==> config.mk <==
export PLATFORM = asap7
export DESIGN_NAME = celda_tipica_der_izq_flat
export DESIGN_NICKNAME = d
export VERILOG_FILES = /design/src/rtl/celda_tipica_der_izq_pkg.sv /design/src/rtl/celda_tipica_der_izq_if.sv /design/src/rtl/celda_tipica_der_izq_cmp_bit.sv /design/src/rtl/celda_tipica_der_izq.sv /design/src/flat_wrapper.sv
export SDC_FILE = /design/constraint.sdc
export NUM_CORES = 1
export LEC_CHECK = 0
export ABC_AREA = 1
export BUFFER_PORTS_ARGS = -buffer_cell BUFx2_ASAP7_75t_R
export CORE_MARGIN = 1.5
export CORE_UTILIZATION = 35
export CORNER = TC
export DETAILED_ROUTE_END_ITERATION = 7
export GPL_TIMING_DRIVEN = 0
export RECOVER_POWER = 100
export SYNTH_ARGS = -nofsm -noshare
export SYNTH_HDL_FRONTEND = slang
export SYNTH_SLANG_ARGS = --single-unit
==> constraint.sdc <==
# times in ps, capacitances in fF
create_clock -name clk -period 257 [get_ports clk]
set_input_delay 12.85 -clock clk [delete_from_list [all_inputs] [get_ports clk]]
set_output_delay 12.85 -clock clk [all_outputs]
set_load 1 [all_outputs]
==> src/rtl/celda_tipica_der_izq_pkg.sv <==
// Shared definitions for the right-to-left magnitude comparator cell.
// State a (A >= B so far) is 1, state b (A < B so far) is 0.
package celda_cmp_pkg;

   localparam logic ST_A = 1'b1;
   localparam logic ST_B = 1'b0;

   typedef enum logic {
      IDLE = 1'b0,
      RUN  = 1'b1
   } fsm_t;

   // A bit pair that differs decides the state; an equal pair keeps it.
   function automatic logic next_state(input logic p, input logic ai, input logic bi);
      return (ai & ~bi) | (p & ~(ai ^ bi));
   endfunction

endpackage

==> src/rtl/celda_tipica_der_izq_if.sv <==
// Request/response bundle of the serial comparison engine.
// With CELDA_PARALLEL_CHAIN_EN defined it also carries result_comb.
interface celda_tipica_der_izq_if #(
   parameter int WIDTH = 8
);
   logic             start;
   logic [WIDTH-1:0] a_word;
   logic [WIDTH-1:0] b_word;
   logic             busy;
   logic             done;
   logic             result;
`ifdef CELDA_PARALLEL_CHAIN_EN
   logic             result_comb;
`endif

   modport master (
      output start, a_word, b_word,
`ifdef CELDA_PARALLEL_CHAIN_EN
      input  result_comb,
`endif
      input  busy, done, result
   );

   modport slave (
      input  start, a_word, b_word,
`ifdef CELDA_PARALLEL_CHAIN_EN
      output result_comb,
`endif
      output busy, done, result
   );
endinterface

==> src/rtl/celda_tipica_der_izq_cmp_bit.sv <==
// One combinational comparator cell: present state plus one bit of A and B
// give the next state. Has no clock and no reset.
module celda_cmp_bit
   import celda_cmp_pkg::*;
(
   input  logic p,
   input  logic ai,
   input  logic bi,
   output logic pn
);

   assign pn = next_state(p, ai, bi);

endmodule

==> src/rtl/celda_tipica_der_izq.sv <==
// Typical right-to-left comparator cell plus a serial engine that walks a
// WIDTH-bit word pair LSB first and reports A >= B.
// Optional macro CELDA_PARALLEL_CHAIN_EN adds a combinational chain of
// WIDTH cells driving bus.result_comb from the live words.
module celda_tipica_der_izq
   import celda_cmp_pkg::*;
#(
   parameter int   WIDTH      = 8,
   parameter logic INIT_STATE = ST_A
) (
   input  logic                  clk,
   input  logic                  rst,
   input  logic                  p,
   input  logic                  Ai,
   input  logic                  Bi,
   output logic                  P,
   celda_tipica_der_izq_if.slave bus
);

   localparam int             IW       = (WIDTH > 1) ? $clog2(WIDTH) : 1;
   localparam logic [IW-1:0]  LAST_IDX = IW'(WIDTH - 1);

   // Free-standing cell exposed for external iterative networks.
   celda_cmp_bit u_cell (
      .p  (p),
      .ai (Ai),
      .bi (Bi),
      .pn (P)
   );

   fsm_t             fsm_q, fsm_d;
   logic             st_q, st_d;
   logic [IW-1:0]    idx_q, idx_d;
   logic [WIDTH-1:0] a_q, a_d;
   logic [WIDTH-1:0] b_q, b_d;
   logic             busy_q, busy_d;
   logic             res_q, res_d;
   logic             last_q, last_d;
   logic             done_q, done_d;
   logic             st_nx;

   // Serial datapath: the same cell applied to the current bit position.
   celda_cmp_bit u_ser (
      .p  (st_q),
      .ai (a_q[idx_q]),
      .bi (b_q[idx_q]),
      .pn (st_nx)
   );

   // Next-state logic: accept in IDLE, one bit per cycle in RUN.
   // done trails the final bit by one cycle through last_q.
   always_comb begin
      fsm_d  = fsm_q;
      st_d   = st_q;
      idx_d  = idx_q;
      a_d    = a_q;
      b_d    = b_q;
      busy_d = busy_q;
      res_d  = res_q;
      last_d = 1'b0;
      done_d = last_q;
      case (fsm_q)
         IDLE: begin
            if (bus.start) begin
               a_d    = bus.a_word;
               b_d    = bus.b_word;
               st_d   = INIT_STATE;
               idx_d  = '0;
               fsm_d  = RUN;
               busy_d = 1'b1;
            end
         end
         RUN: begin
            st_d = st_nx;
            if (idx_q == LAST_IDX) begin
               res_d  = st_nx;
               fsm_d  = IDLE;
               busy_d = 1'b0;
               last_d = 1'b1;
            end else begin
               idx_d = idx_q + 1'b1;
            end
         end
         default: fsm_d = IDLE;
      endcase
   end

   // State and registered outputs; reset aborts any compare in flight.
   always_ff @(posedge clk) begin
      if (rst) begin
         fsm_q  <= IDLE;
         st_q   <= INIT_STATE;
         idx_q  <= '0;
         a_q    <= '0;
         b_q    <= '0;
         busy_q <= 1'b0;
         res_q  <= INIT_STATE;
         last_q <= 1'b0;
         done_q <= 1'b0;
      end else begin
         fsm_q  <= fsm_d;
         st_q   <= st_d;
         idx_q  <= idx_d;
         a_q    <= a_d;
         b_q    <= b_d;
         busy_q <= busy_d;
         res_q  <= res_d;
         last_q <= last_d;
         done_q <= done_d;
      end
   end

   assign bus.busy   = busy_q;
   assign bus.done   = done_q;
   assign bus.result = res_q;

`ifdef CELDA_PARALLEL_CHAIN_EN
   logic [WIDTH:0] chain;

   assign chain[0] = INIT_STATE;

   for (genvar i = 0; i < WIDTH; i++) begin : g_chain
      celda_cmp_bit u_bit (
         .p  (chain[i]),
         .ai (bus.a_word[i]),
         .bi (bus.b_word[i]),
         .pn (chain[i+1])
      );
   end

   assign bus.result_comb = chain[WIDTH];
`endif

endmodule

==> src/flat_wrapper.sv <==
// flat-port wrapper written by rule: the top's interface ports become plain ports
module celda_tipica_der_izq_flat import celda_cmp_pkg::*;
#(
   parameter int   WIDTH      = 8,
   parameter logic INIT_STATE = ST_A
)
  (clk, rst, p, Ai, Bi, P, bus_start, bus_a_word, bus_b_word, bus_busy, bus_done, bus_result);
  celda_tipica_der_izq_if #(.WIDTH(WIDTH)) bus_i ();
  input  logic clk;
  input  logic rst;
  input  logic p;
  input  logic Ai;
  input  logic Bi;
  output logic P;
  input wire logic [$bits(bus_i.start)-1:0] bus_start;
  input wire logic [$bits(bus_i.a_word)-1:0] bus_a_word;
  input wire logic [$bits(bus_i.b_word)-1:0] bus_b_word;
  output wire logic [$bits(bus_i.busy)-1:0] bus_busy;
  output wire logic [$bits(bus_i.done)-1:0] bus_done;
  output wire logic [$bits(bus_i.result)-1:0] bus_result;
  assign bus_i.start = bus_start;
  assign bus_i.a_word = bus_a_word;
  assign bus_i.b_word = bus_b_word;
  assign bus_busy = bus_i.busy;
  assign bus_done = bus_i.done;
  assign bus_result = bus_i.result;
  celda_tipica_der_izq #(.WIDTH(WIDTH), .INIT_STATE(INIT_STATE)) u_core (.clk(clk), .rst(rst), .p(p), .Ai(Ai), .Bi(Bi), .P(P), .bus(bus_i));
endmodule
==> results of run 1 <==
==> cells in the mapped netlist, drive strengths merged <==
master  number
INV         18
AO21         2
BUF          7
AOI21       12
DFFHQN      25
OA21        16
AND2         4
NAND2       18
NOR2        10
MAJ          1
AND3         4
OAI21        9
OA211       12
==> worst max-delay path, stage by stage (launching register included) <==
cell	delay, ps
DFFHQNx1	69
AND2x2	43
INVx4	21
BUFx2	38
NAND2x1	16
OA211x2	28
==> worst paths after layout <==
path	to	slack (ps)
setup / recovery	u_core.b_q[6]	28
hold / removal	u_core.b_q[2]	2
setup reg to reg	u_core.b_q[6]	28
hold reg to reg	u_core.bus.done	47
==> state kept, by name (all words and copies together), names as in the netlist <==
name	flops
u_core.st_q	1
u_core.bus.done	1
u_core.a_q	8
u_core.done_d	1
u_core.b_q	8
u_core.fsm_q	1
u_core.bus.result	1
u_core.bus.busy	1
u_core.idx_q	3
==> layer usage <==
| layer | track usage, % | vias up | wire length [um] |
|---|---|---|---|
| M3 | 7.91 | 43 | 157 |
| M5 | 1.35 | 0 | 15 |
| M2 | 8.80 | 713 | 150 |
| M7 | 0 | - | 0 |
| M6 | 0 | 0 | 0 |
| M1 | - | 572 | - |
| M4 | 1.49 | 15 | 16 |
==> report_power, final <==
part	switching [W]	leakage, nW	internal (W)
sequential	0.00000451	5.61	0.000123
combinational	0.0000283	15.1	0.0000313
clock	0.0000376	0.921	0.0000506
==> what timing repair did <==
item	4_1_cts	5_1_grt
hold buffers	26	3
endpoints found under the hold margin	20	3
setup endpoints to repair	0	0
==> cell type report <==
cell class / instances / area [um2]
inverter: 18 / 1.15
tap: 52 / 1.52
sequential: 25 / 7.29
multi-input combinational: 88 / 9.05
clock buffer: 4 / 0.656
fill: 279 / 26.4
timing repair buffer: 54 / 3.94
buffer: 7 / 0.787
==> kinds of logic after synthesis <==
family / Yosys count / synth area share [%]
AOI/OAI and AO/OA: 51 / 30.5
and+or+nand+nor: 36 / 17.9
DFF: 25 / 39.3
adders and majority gates: 1 / 0.708
buffers and inverters: 25 / 11.6
==> through the flow <==
stage / instances / power, W / cell area [um2]
floorplan: 138 / 0.000176 / 18.5
global placement: 215 / 0.000186 / 21.9
detailed placement: 215 / 0.000187 / 21.9
CTS: 245 / 0.000277 / 24.4
global route: 248 / 0.000283 / 24.4
finish: 248 / 0.000275 / 24.4
==> metrics.txt, run 1 <==
most used cells in the layout excluding fill and tap cells BUFx2, DFFHQNx1, NAND2x1; DP Wirelength 262 um; clock net sink count 25; number of vias in the routed layout ~1300; commonest non-fill, non-tap cell in the layout BUFx2; Max-cap violations 0; Via-to-Cell Ratio approximately 5.4; part of the Yosys area used for sequential elements 39.3%; total wirelength of the detailed-routed design ~340 um; via count of the first global-routing pass about 1400; post-route setup TNS 0 ps; Inserted Clock Buffers 3; fin crit share 88.9%; die width 10.3 um; number of synthesis warnings 1; Min Clock Period, post-route between 200 and 250 ps; final design utilization about half; WHS Path Cells 3; count of endpoints failing setup in the final report 0; area leader, netlist DFFHQNx1; Total GRT Usage 4.03%; arrival time at the worst endpoint around 270 ps; TritonCTS clock tree built; highest attainable clock frequency between 4000 and 5000 MHz; required time of the worst setup path about 300 ps; area of the mapped netlist roughly 19 um2; count of H-tree levels built during CTS 1; DIE AREA roughly 110 um2; count of final hold-check violations 0; die outline height about 10 um; number of nets in the final layout around 220; type of destination of the critical path flop; Skew-Pair Late Insertion Delay about 52 ps; power per unit of standard cell area 11300 nW/um2; instance count of the mapped netlist 138; remaining routing DRC violations 0; worst setup margin approximately 28 ps; start point of the critical path u_core.fsm_q; Placeable Area 50.8 um2; number of detailed-routing iterations run before antenna repair 2; count of input and output buffers 25; status completed; leakage component of the power roughly 22 nW; clock-pin slew on the worst setup and hold paths around 47 ps; DR WL/cell around 1.4 um; worst-path fanout max 10; initial core utilization 36.5%; number of flip-flops and latches in the synthesized netlist 25; PostCTS Resize Cnt 0; first-pass GRT wire length 580 um; buffers from clock root to sink, at most 2; setup bufs post-CTS 0; unrepaired setup endpoints after global routing false; transition at the pin with the smallest max-transition slack between 70 and 80 ps; IR drop worst, VDD about 3.8 mV; diode count 0; Hold Worst Slack around 2.2 ps; worst min-delay path category in -> reg; buffer cell driving the clock tree root BUFx2; CP Class reg -> reg; top post-synthesis cells by area DFFHQNx1, OA21x2, NAND2x1; largest clock skew in the final design between 5 and 6 ps; number of placement rows 26; number of distinct library cell variants in the gate-level netlist after synthesis 21; number of max-slew violations in the final report 0; Post-Place Setup Slack approximately 52 ps; Synth Area per Inst about 0.13 um2; proportion of layout cells with a drive suffix above 1 around 54%; final weighted congestion of routability-driven global placement between 0.5 and 0.6; Routed Antenna Nets 0; DRT iter0 DRCs 15; cell count of the worst reg-to-reg path 5; Max-slew headroom 75.2%; area added between synthesis and finish 31.5%; worst hold start bus_b_word[2]; I/O pin cnt 26; startpoint of the worst register-to-register path u_core.fsm_q; largest net degree at the start of global routing 16; total nets after synthesis between 150 and 200; kind of start point of the critical path flop; portion of synthesized cell area occupied by the leading cell type between 30% and 40%; overall overflow remaining after global route 0
Note: power is estimated with default switching activity, not from simulation.
==> run 2: changes to the inputs <==
SYNTH_HIERARCHICAL = 1   (was unset)
SYNTH_MINIMUM_KEEP_SIZE = 0   (was unset)
==> run 2 against run 1 <==
Effect of this change:
- the run now ends with setup timing unresolved
- synthesized area up 1.8%
- core utilization shrank 0.18 points
- clock power shrank 28%
- highest routed layer unchanged
- largest cell class unchanged
- sequential power about the same
- sequential share of layout area is 0.11 points lower
- critical endpoint is now u_core/st_q
- final cell count is 0.81% higher
- first-iteration DRC count fell by 33%
- hold slack got worse by 1.3 ps
- worst setup slack lost 29 ps
- final area rose by 0.36%
==> metrics.txt, run 2 <==
status complete, but fails checks; failing checks setup timing; buffers from clock root to sink, at most 2 (unchanged); required time of the worst setup path 298 ps (about the same); remaining routing DRC violations 0 (unchanged); diode count 0 (unchanged); Post-synth top flop DFFHQNx1; count of final hold-check violations 0 (unchanged); first-pass GRT wire length 575 um (-0.86%); largest clock skew in the final design 6.31 ps (+1.01 ps); number of detailed-routing iterations run before antenna repair 3 (+1); type of destination of the critical path flop; overall overflow remaining after global route 0 (unchanged); DRT iter0 DRCs 10 (-5); unrepaired setup endpoints after global routing true; area of the mapped netlist 18.9 um2 (+1.8%); Min Clock Period, post-route 258 ps (+29.2 ps); fin crit share 100% (+11 points); Hold Worst Slack 0.905 ps (-1.26 ps); die outline height 10.3 um (+0.63%); via count of the first global-routing pass 1364 (-2.2%); number of synthesis warnings 35 (+34); total nets after synthesis 166 (+3.8%); largest registers in the final layout u_core/a_q (8), u_core/b_q (8), u_core/idx_q (3); final design utilization 47.8% (-0.18 points); area added between synthesis and finish 29.7%; count of H-tree levels built during CTS 1 (unchanged); worst min-delay path category in -> reg; die width 10.3 um (+0.63%); instance count of the mapped netlist 144 (+4.3%); Via-to-Cell Ratio 5.35 (-1.2%); Synth Area per Inst 0.131 um2 (-2.4%); worst-path fanout max 8 (-2); kind of start point of the critical path flop; summed area of non-filler cells in the final layout 24.5 um2 (+0.36%); highest attainable clock frequency 3880 MHz (-11%); Max-cap violations 0 (unchanged); leakage component of the power 21.1 nW (-2.5%); top post-synthesis cells by area DFFHQNx1, NAND2x1, OA211x2; TritonCTS clock tree built; transition at the pin with the smallest max-transition slack 57.2 ps (-22.1 ps); clock-pin slew on the worst setup and hold paths 45 ps (about the same); share of async-settable or async-resettable flops after synthesis 0% (unchanged); number of vias in the routed layout 1337 (-0.45%); CP Class reg -> reg; DIE AREA 107 um2 (+1.3%); arrival time at the worst endpoint 299 ps (+29 ps); number of max-slew violations in the final report 0 (unchanged); DP Wirelength 263 um (+0.34%); Post-Place Setup Slack -9.61 ps (-61.2 ps); number of distinct library cell variants in the gate-level netlist after synthesis 23 (+9.5%); number of flip-flops and latches in the synthesized netlist 25 (unchanged); count of input and output buffers 25 (unchanged); worst setup margin -0.763 ps (-29.2 ps); Routed Antenna Nets 0 (unchanged); r2r setup slk -0.8 ps (-29 ps); Max-slew headroom 82.1% (+6.9 points); most used cells in the layout excluding fill and tap cells BUFx2, NAND2x1, DFFHQNx1; area leader, netlist DFFHQNx1; top metal layer carrying routed signals M5; IR drop worst, VDD 2.11 mV (-44%); part of the Yosys area used for sequential elements 38.6% (-0.70 points); most numerous cell in the Yosys netlist NAND2x1; clock net sink count 25 (unchanged); Placeable Area 51.2 um2 (+0.75%); portion of synthesized cell area occupied by the leading cell type 38.6% (-0.70 points); final total power 0.000256 W (-6.9%); power per unit of standard cell area 10500 nW/um2 (-7.2%); Total GRT Usage 4.02% (about the same); total wirelength of the detailed-routed design 336 um (-0.88%); placed cell areas 22.2 um2 (+1.5%); routed wl M3 172 um (+9.6%); final weighted congestion of routability-driven global placement 0.477 (-5.7%); largest net degree at the start of global routing 15 (-1); proportion of layout cells with a drive suffix above 1 47.5% (-6.1 points); initial core utilization 36.9% (+0.38 points); number of nets in the final layout 221 (+0.91%); total routed wire length on the M2 layer 124 um (-17%); most used standard cells in the synthesized netlist NAND2x1, DFFHQNx1, INVx1; commonest non-fill, non-tap cell in the layout BUFx2; count of endpoints failing setup in the final report 1 (+1); M4 Routed Length 20 um (+25%); number of placement rows 26 (unchanged); Skew-Pair Late Insertion Delay 51 ps (about the same); I/O pin cnt 26 (unchanged); buffer cell driving the clock tree root BUFx2; Inserted Clock Buffers 3 (unchanged); DR WL/cell 1.34 um (-1.7%)
-- run 2: cell count changes after synthesis, sizes merged, moves of 2 or more --
cell and delta:
AND3 -2, AOI21 -2, INV +2, NAND2 +12
OA21 -15, OA211 +4, OAI21 -3, OR2 +5
-- run 2: path summary, 6_finish.rpt --
| check | from | end | depth (start not counted) |
|---|---|---|---|
| setup / recovery | u_core/idx_q[1] | u_core/st_q | 11 |
| hold / removal | rst | u_core/bus.done | 4 |
| setup reg to reg | u_core/idx_q[1] | u_core/st_q | 11 |
| hold reg to reg | u_core/done_d | u_core/bus.done | 1 |
-- run 2: worst max-delay path, cell delays in order, from the launching register on --
cell and delay (ps):
DFFHQNx1 62, BUFx12 27, BUFx12f 19, NAND2x1 11
AOI21x1 13, OAI21x1 12, NAND2x1 22, NOR2x1 16
AOI21x1 17, INVx1 10, AO22x2 27, NAND2x1 10
-- run 2: cell type report --
cell class | instances | area [um2]
Tap cell | 52 | 1.52
Timing Repair Buffer | 50 | 3.76
Buffer | 8 | 1.20
Clock buffer | 4 | 0.423
Multi-Input combinational cell | 91 | 9.42
Fill cell | 278 | 26.7
Inverter | 20 | 0.875
Sequential cell | 25 | 7.29
-- run 2: power breakdown --
part	total [W]	switching [W]	leakage [nW]	internal [W]
Clock	0.0000634	0.0000350	0.512	0.0000284
Combinational	0.0000646	0.0000299	15.0	0.0000347
Sequential	0.000128	0.00000522	5.61	0.000123
-- run 2: layer usage --
layer  vias to the layer above  GRT usage (%)
M1                         571              -
M2                         697           8.06
M3                          50           8.30
M4                          19           1.29
M5                           0           1.87
M6                           0              0
M7                           -              0
-- run 2: cells by family (layout without fill, tap and decap cells) --
logic type	count (synthesis)	in the layout	share of synthesized area (%)
and+or+nand+nor	53	53	26.5
AOI/OAI and AO/OA	38	38	23.3
buffers and inverters	28	82	11.6
DFF	25	25	38.6
-- run 2: timing repair --
action                     in CTS  in global routing
hold endpoints to repair       19                  2
gates resized for setup         3                  0
setup buffers                   4                  0
gates cloned                    0                  0
pin swaps                       4                  2
hold buffers                   19                  2
setup endpoints to repair       1                  2
-- run 2: metrics by stage --
stage               cells  TNS [ps]
floorplan             144         0
CTS                   248     -1.30
finish                250    -0.763
global placement      221     -8.34
global route          250     -19.4
detailed placement    221     -9.61
==> run 3: changes to the inputs <==
CTS_BUF_LIST = BUFx8_ASAP7_75t_R   (was unset)
==> run 3 against run 2 <==
Effect of this change:
- the run now ends clean
- register-to-register slack better by 8 ps
- non-clock buffer count is 4 lower
- first-iteration DRC count is 10% higher
- global-route usage shrank 0.084 points
- final area fell by 1.1%
- critical endpoint unchanged
- largest power group unchanged
- highest routed layer unchanged
==> metrics.txt, run 3 (synthesis results as in run 2) <==
IR drop worst, VDD 2.72 mV (+29%); worst setup margin 6.76 ps (+7.52 ps); total routed wire length on the M2 layer 124 um (unchanged); Inserted Clock Buffers 3 (unchanged); power per unit of standard cell area 11100 nW/um2 (+6.2%); count of input and output buffers 25 (unchanged); DR WL/cell 1.35 um (+0.11%); worst-path fanout max 13 (+5); kind of start point of the critical path flop; clock-pin slew on the worst setup and hold paths 18 ps (-27 ps); number of max-slew violations in the final report 0 (unchanged); Via-to-Cell Ratio 5.39 (+0.71%); DIE AREA 107 um2 (unchanged); CP Class reg -> reg; largest registers in the final layout u_core/a_q (8), u_core/b_q (8), u_core/idx_q (3); DP Wirelength 263 um (unchanged); cell count of the worst reg-to-reg path 10 (-1); Post-Place Setup Slack -9.61 ps (unchanged); die outline height 10.3 um (unchanged); leakage component of the power 20.6 nW (-2.1%); arrival time at the worst endpoint 286 ps (-13 ps); post-route insts no fill 246 (-1.6%); WHS Path Cells 4 (unchanged); count of placed standard cells including taps 221 (unchanged); DRT iter0 DRCs 11 (+1); first-pass GRT wire length 562 um (-2.3%); Skew-Pair Late Insertion Delay 46 ps (-5 ps); I/O pin cnt 26 (unchanged); r2r setup slk 7 ps (+8 ps); fin crit share 97.4% (-2.9 points); count of endpoints failing setup in the final report 0 (-1); total wirelength of the detailed-routed design 331 um (-1.5%); buffer cell driving the clock tree root BUFx8; diode count 0 (unchanged); Placeable Area 51.2 um2 (unchanged); TritonCTS clock tree built; Min Clock Period, post-route 250 ps (-7.52 ps); Max-cap violations 0 (unchanged); type of destination of the critical path flop; die width 10.3 um (unchanged); final total power 0.000269 W (+5.0%); worst hold start rst; remaining routing DRC violations 0 (unchanged); count of H-tree levels built during CTS 1 (unchanged); via count of the first global-routing pass 1323 (-3.0%); clock net sink count 25 (unchanged); Total GRT Usage 3.94% (-0.084 points); filler cell count in the final layout 275 (-1.1%); final design utilization 47.3% (-0.51 points); end of the worst register-to-register path u_core/st_q; largest net degree at the start of global routing 16 (+1); required time of the worst setup path 293 ps (-6 ps); area added between synthesis and finish 28.3%; Routed Antenna Nets 0 (unchanged); commonest non-fill, non-tap cell in the layout BUFx2; largest clock skew in the final design 2.26 ps (-4.05 ps); worst min-delay path category in -> reg; count of final hold-check violations 0 (unchanged); number of detailed-routing iterations run before antenna repair 2 (-1); Max-slew headroom 82.0% (-0.13 points); buffers from clock root to sink, at most 2 (unchanged); number of vias in the routed layout 1325 (-0.90%); post-route setup TNS 0 ps (+0.763 ps); proportion of layout cells with a drive suffix above 1 45.9% (-1.6 points); initial core utilization 36.9% (unchanged); unrepaired setup endpoints after global routing true; routed wl M3 168 um (-2.3%); most used cells in the layout excluding fill and tap cells BUFx2, NAND2x1, DFFHQNx1; highest attainable clock frequency 4000 MHz (+3.0%); worst-case hold path end point u_core/idx_q[1]; transition at the pin with the smallest max-transition slack 57.6 ps (+0.418 ps); M4 Routed Length 19 um (-5.0%); status completed; startpoint of the worst register-to-register path u_core/idx_q[1]; number of nets in the final layout 217 (-1.8%); final weighted congestion of routability-driven global placement 0.477 (unchanged); number of placement rows 26 (unchanged); overall overflow remaining after global route 0 (unchanged)
## run 3: worst max path at each step
stage | startpoint | to | slack (ps) | depth (start not counted)
floorplan | u_core/idx_q[1] | u_core/st_q | 4 | 11
global placement | u_core/idx_q[1] | u_core/st_q | -8 | 11
detailed placement | u_core/idx_q[1] | u_core/st_q | -10 | 11
CTS | u_core/idx_q[1] | u_core/st_q | 2 | 10
global route | u_core/idx_q[1] | u_core/st_q | -1 | 10
finish | u_core/idx_q[1] | u_core/st_q | 7 | 10
## run 3: metrics by stage
stage | instance area [um2] | hold slack, ps
2_1_floorplan | 18.9 | 8.35
3_3_place_gp | 22.2 | 31.4
3_5_place_dp | 22.2 | 32.4
4_1_cts | 24.0 | 7.74
5_1_grt | 24.2 | 8.42
6_report | 24.2 | 7.55
## run 3: metal layers
| layer | global-route usage [%] | share of wire, % | vias to the layer above |
|---|---|---|---|
| M1 | - | - | 563 |
| M2 | 8.06 | 37 | 701 |
| M3 | 7.93 | 51 | 40 |
| M4 | 1.29 | 5.7 | 21 |
| M5 | 1.87 | 5.7 | 0 |
| M6 | 0 | 0 | 0 |
| M7 | 0 | 0 | - |
## run 3: final cells by class
class,instances,area (um2),area share (%)
tap,52,1.52,6.26
timing repair buffer,47,3.51,14.5
inverter,20,0.875,3.61
sequential,25,7.29,30.1
multi-input combinational,91,9.42,38.9
buffer,7,1.02,4.21
clock buffer,3,0.525,2.17
clock inverter,1,0.0583,0.241
## run 3: critical path, stage by stage (launching register included)
cell,delay (ps)
DFFHQNx1,53
BUFx12,33
OR2x2,25
AOI21x1,13
OAI21x1,13
NAND2x1,22
NOR2x1,16
AOI21x1,16
INVx1,10
AO22x2,27
NAND2x1,10
## run 3: report_power, final
group / internal, W / leakage, nW / total (W) / switching, W
logic: 0.0000329 / 14.3 / 0.0000622 / 0.0000293
registers: 0.000124 / 5.61 / 0.000129 / 0.00000521
clock network: 0.0000410 / 0.767 / 0.0000776 / 0.0000366
## run 3: repair_timing
action                                  CTS  global route
endpoints found under the hold margin    19             0
pin swaps                                 1             1
endpoints found under the setup margin    1             2
setup buffers                             2             2
hold buffers                             18             0
resized for setup                         1             2
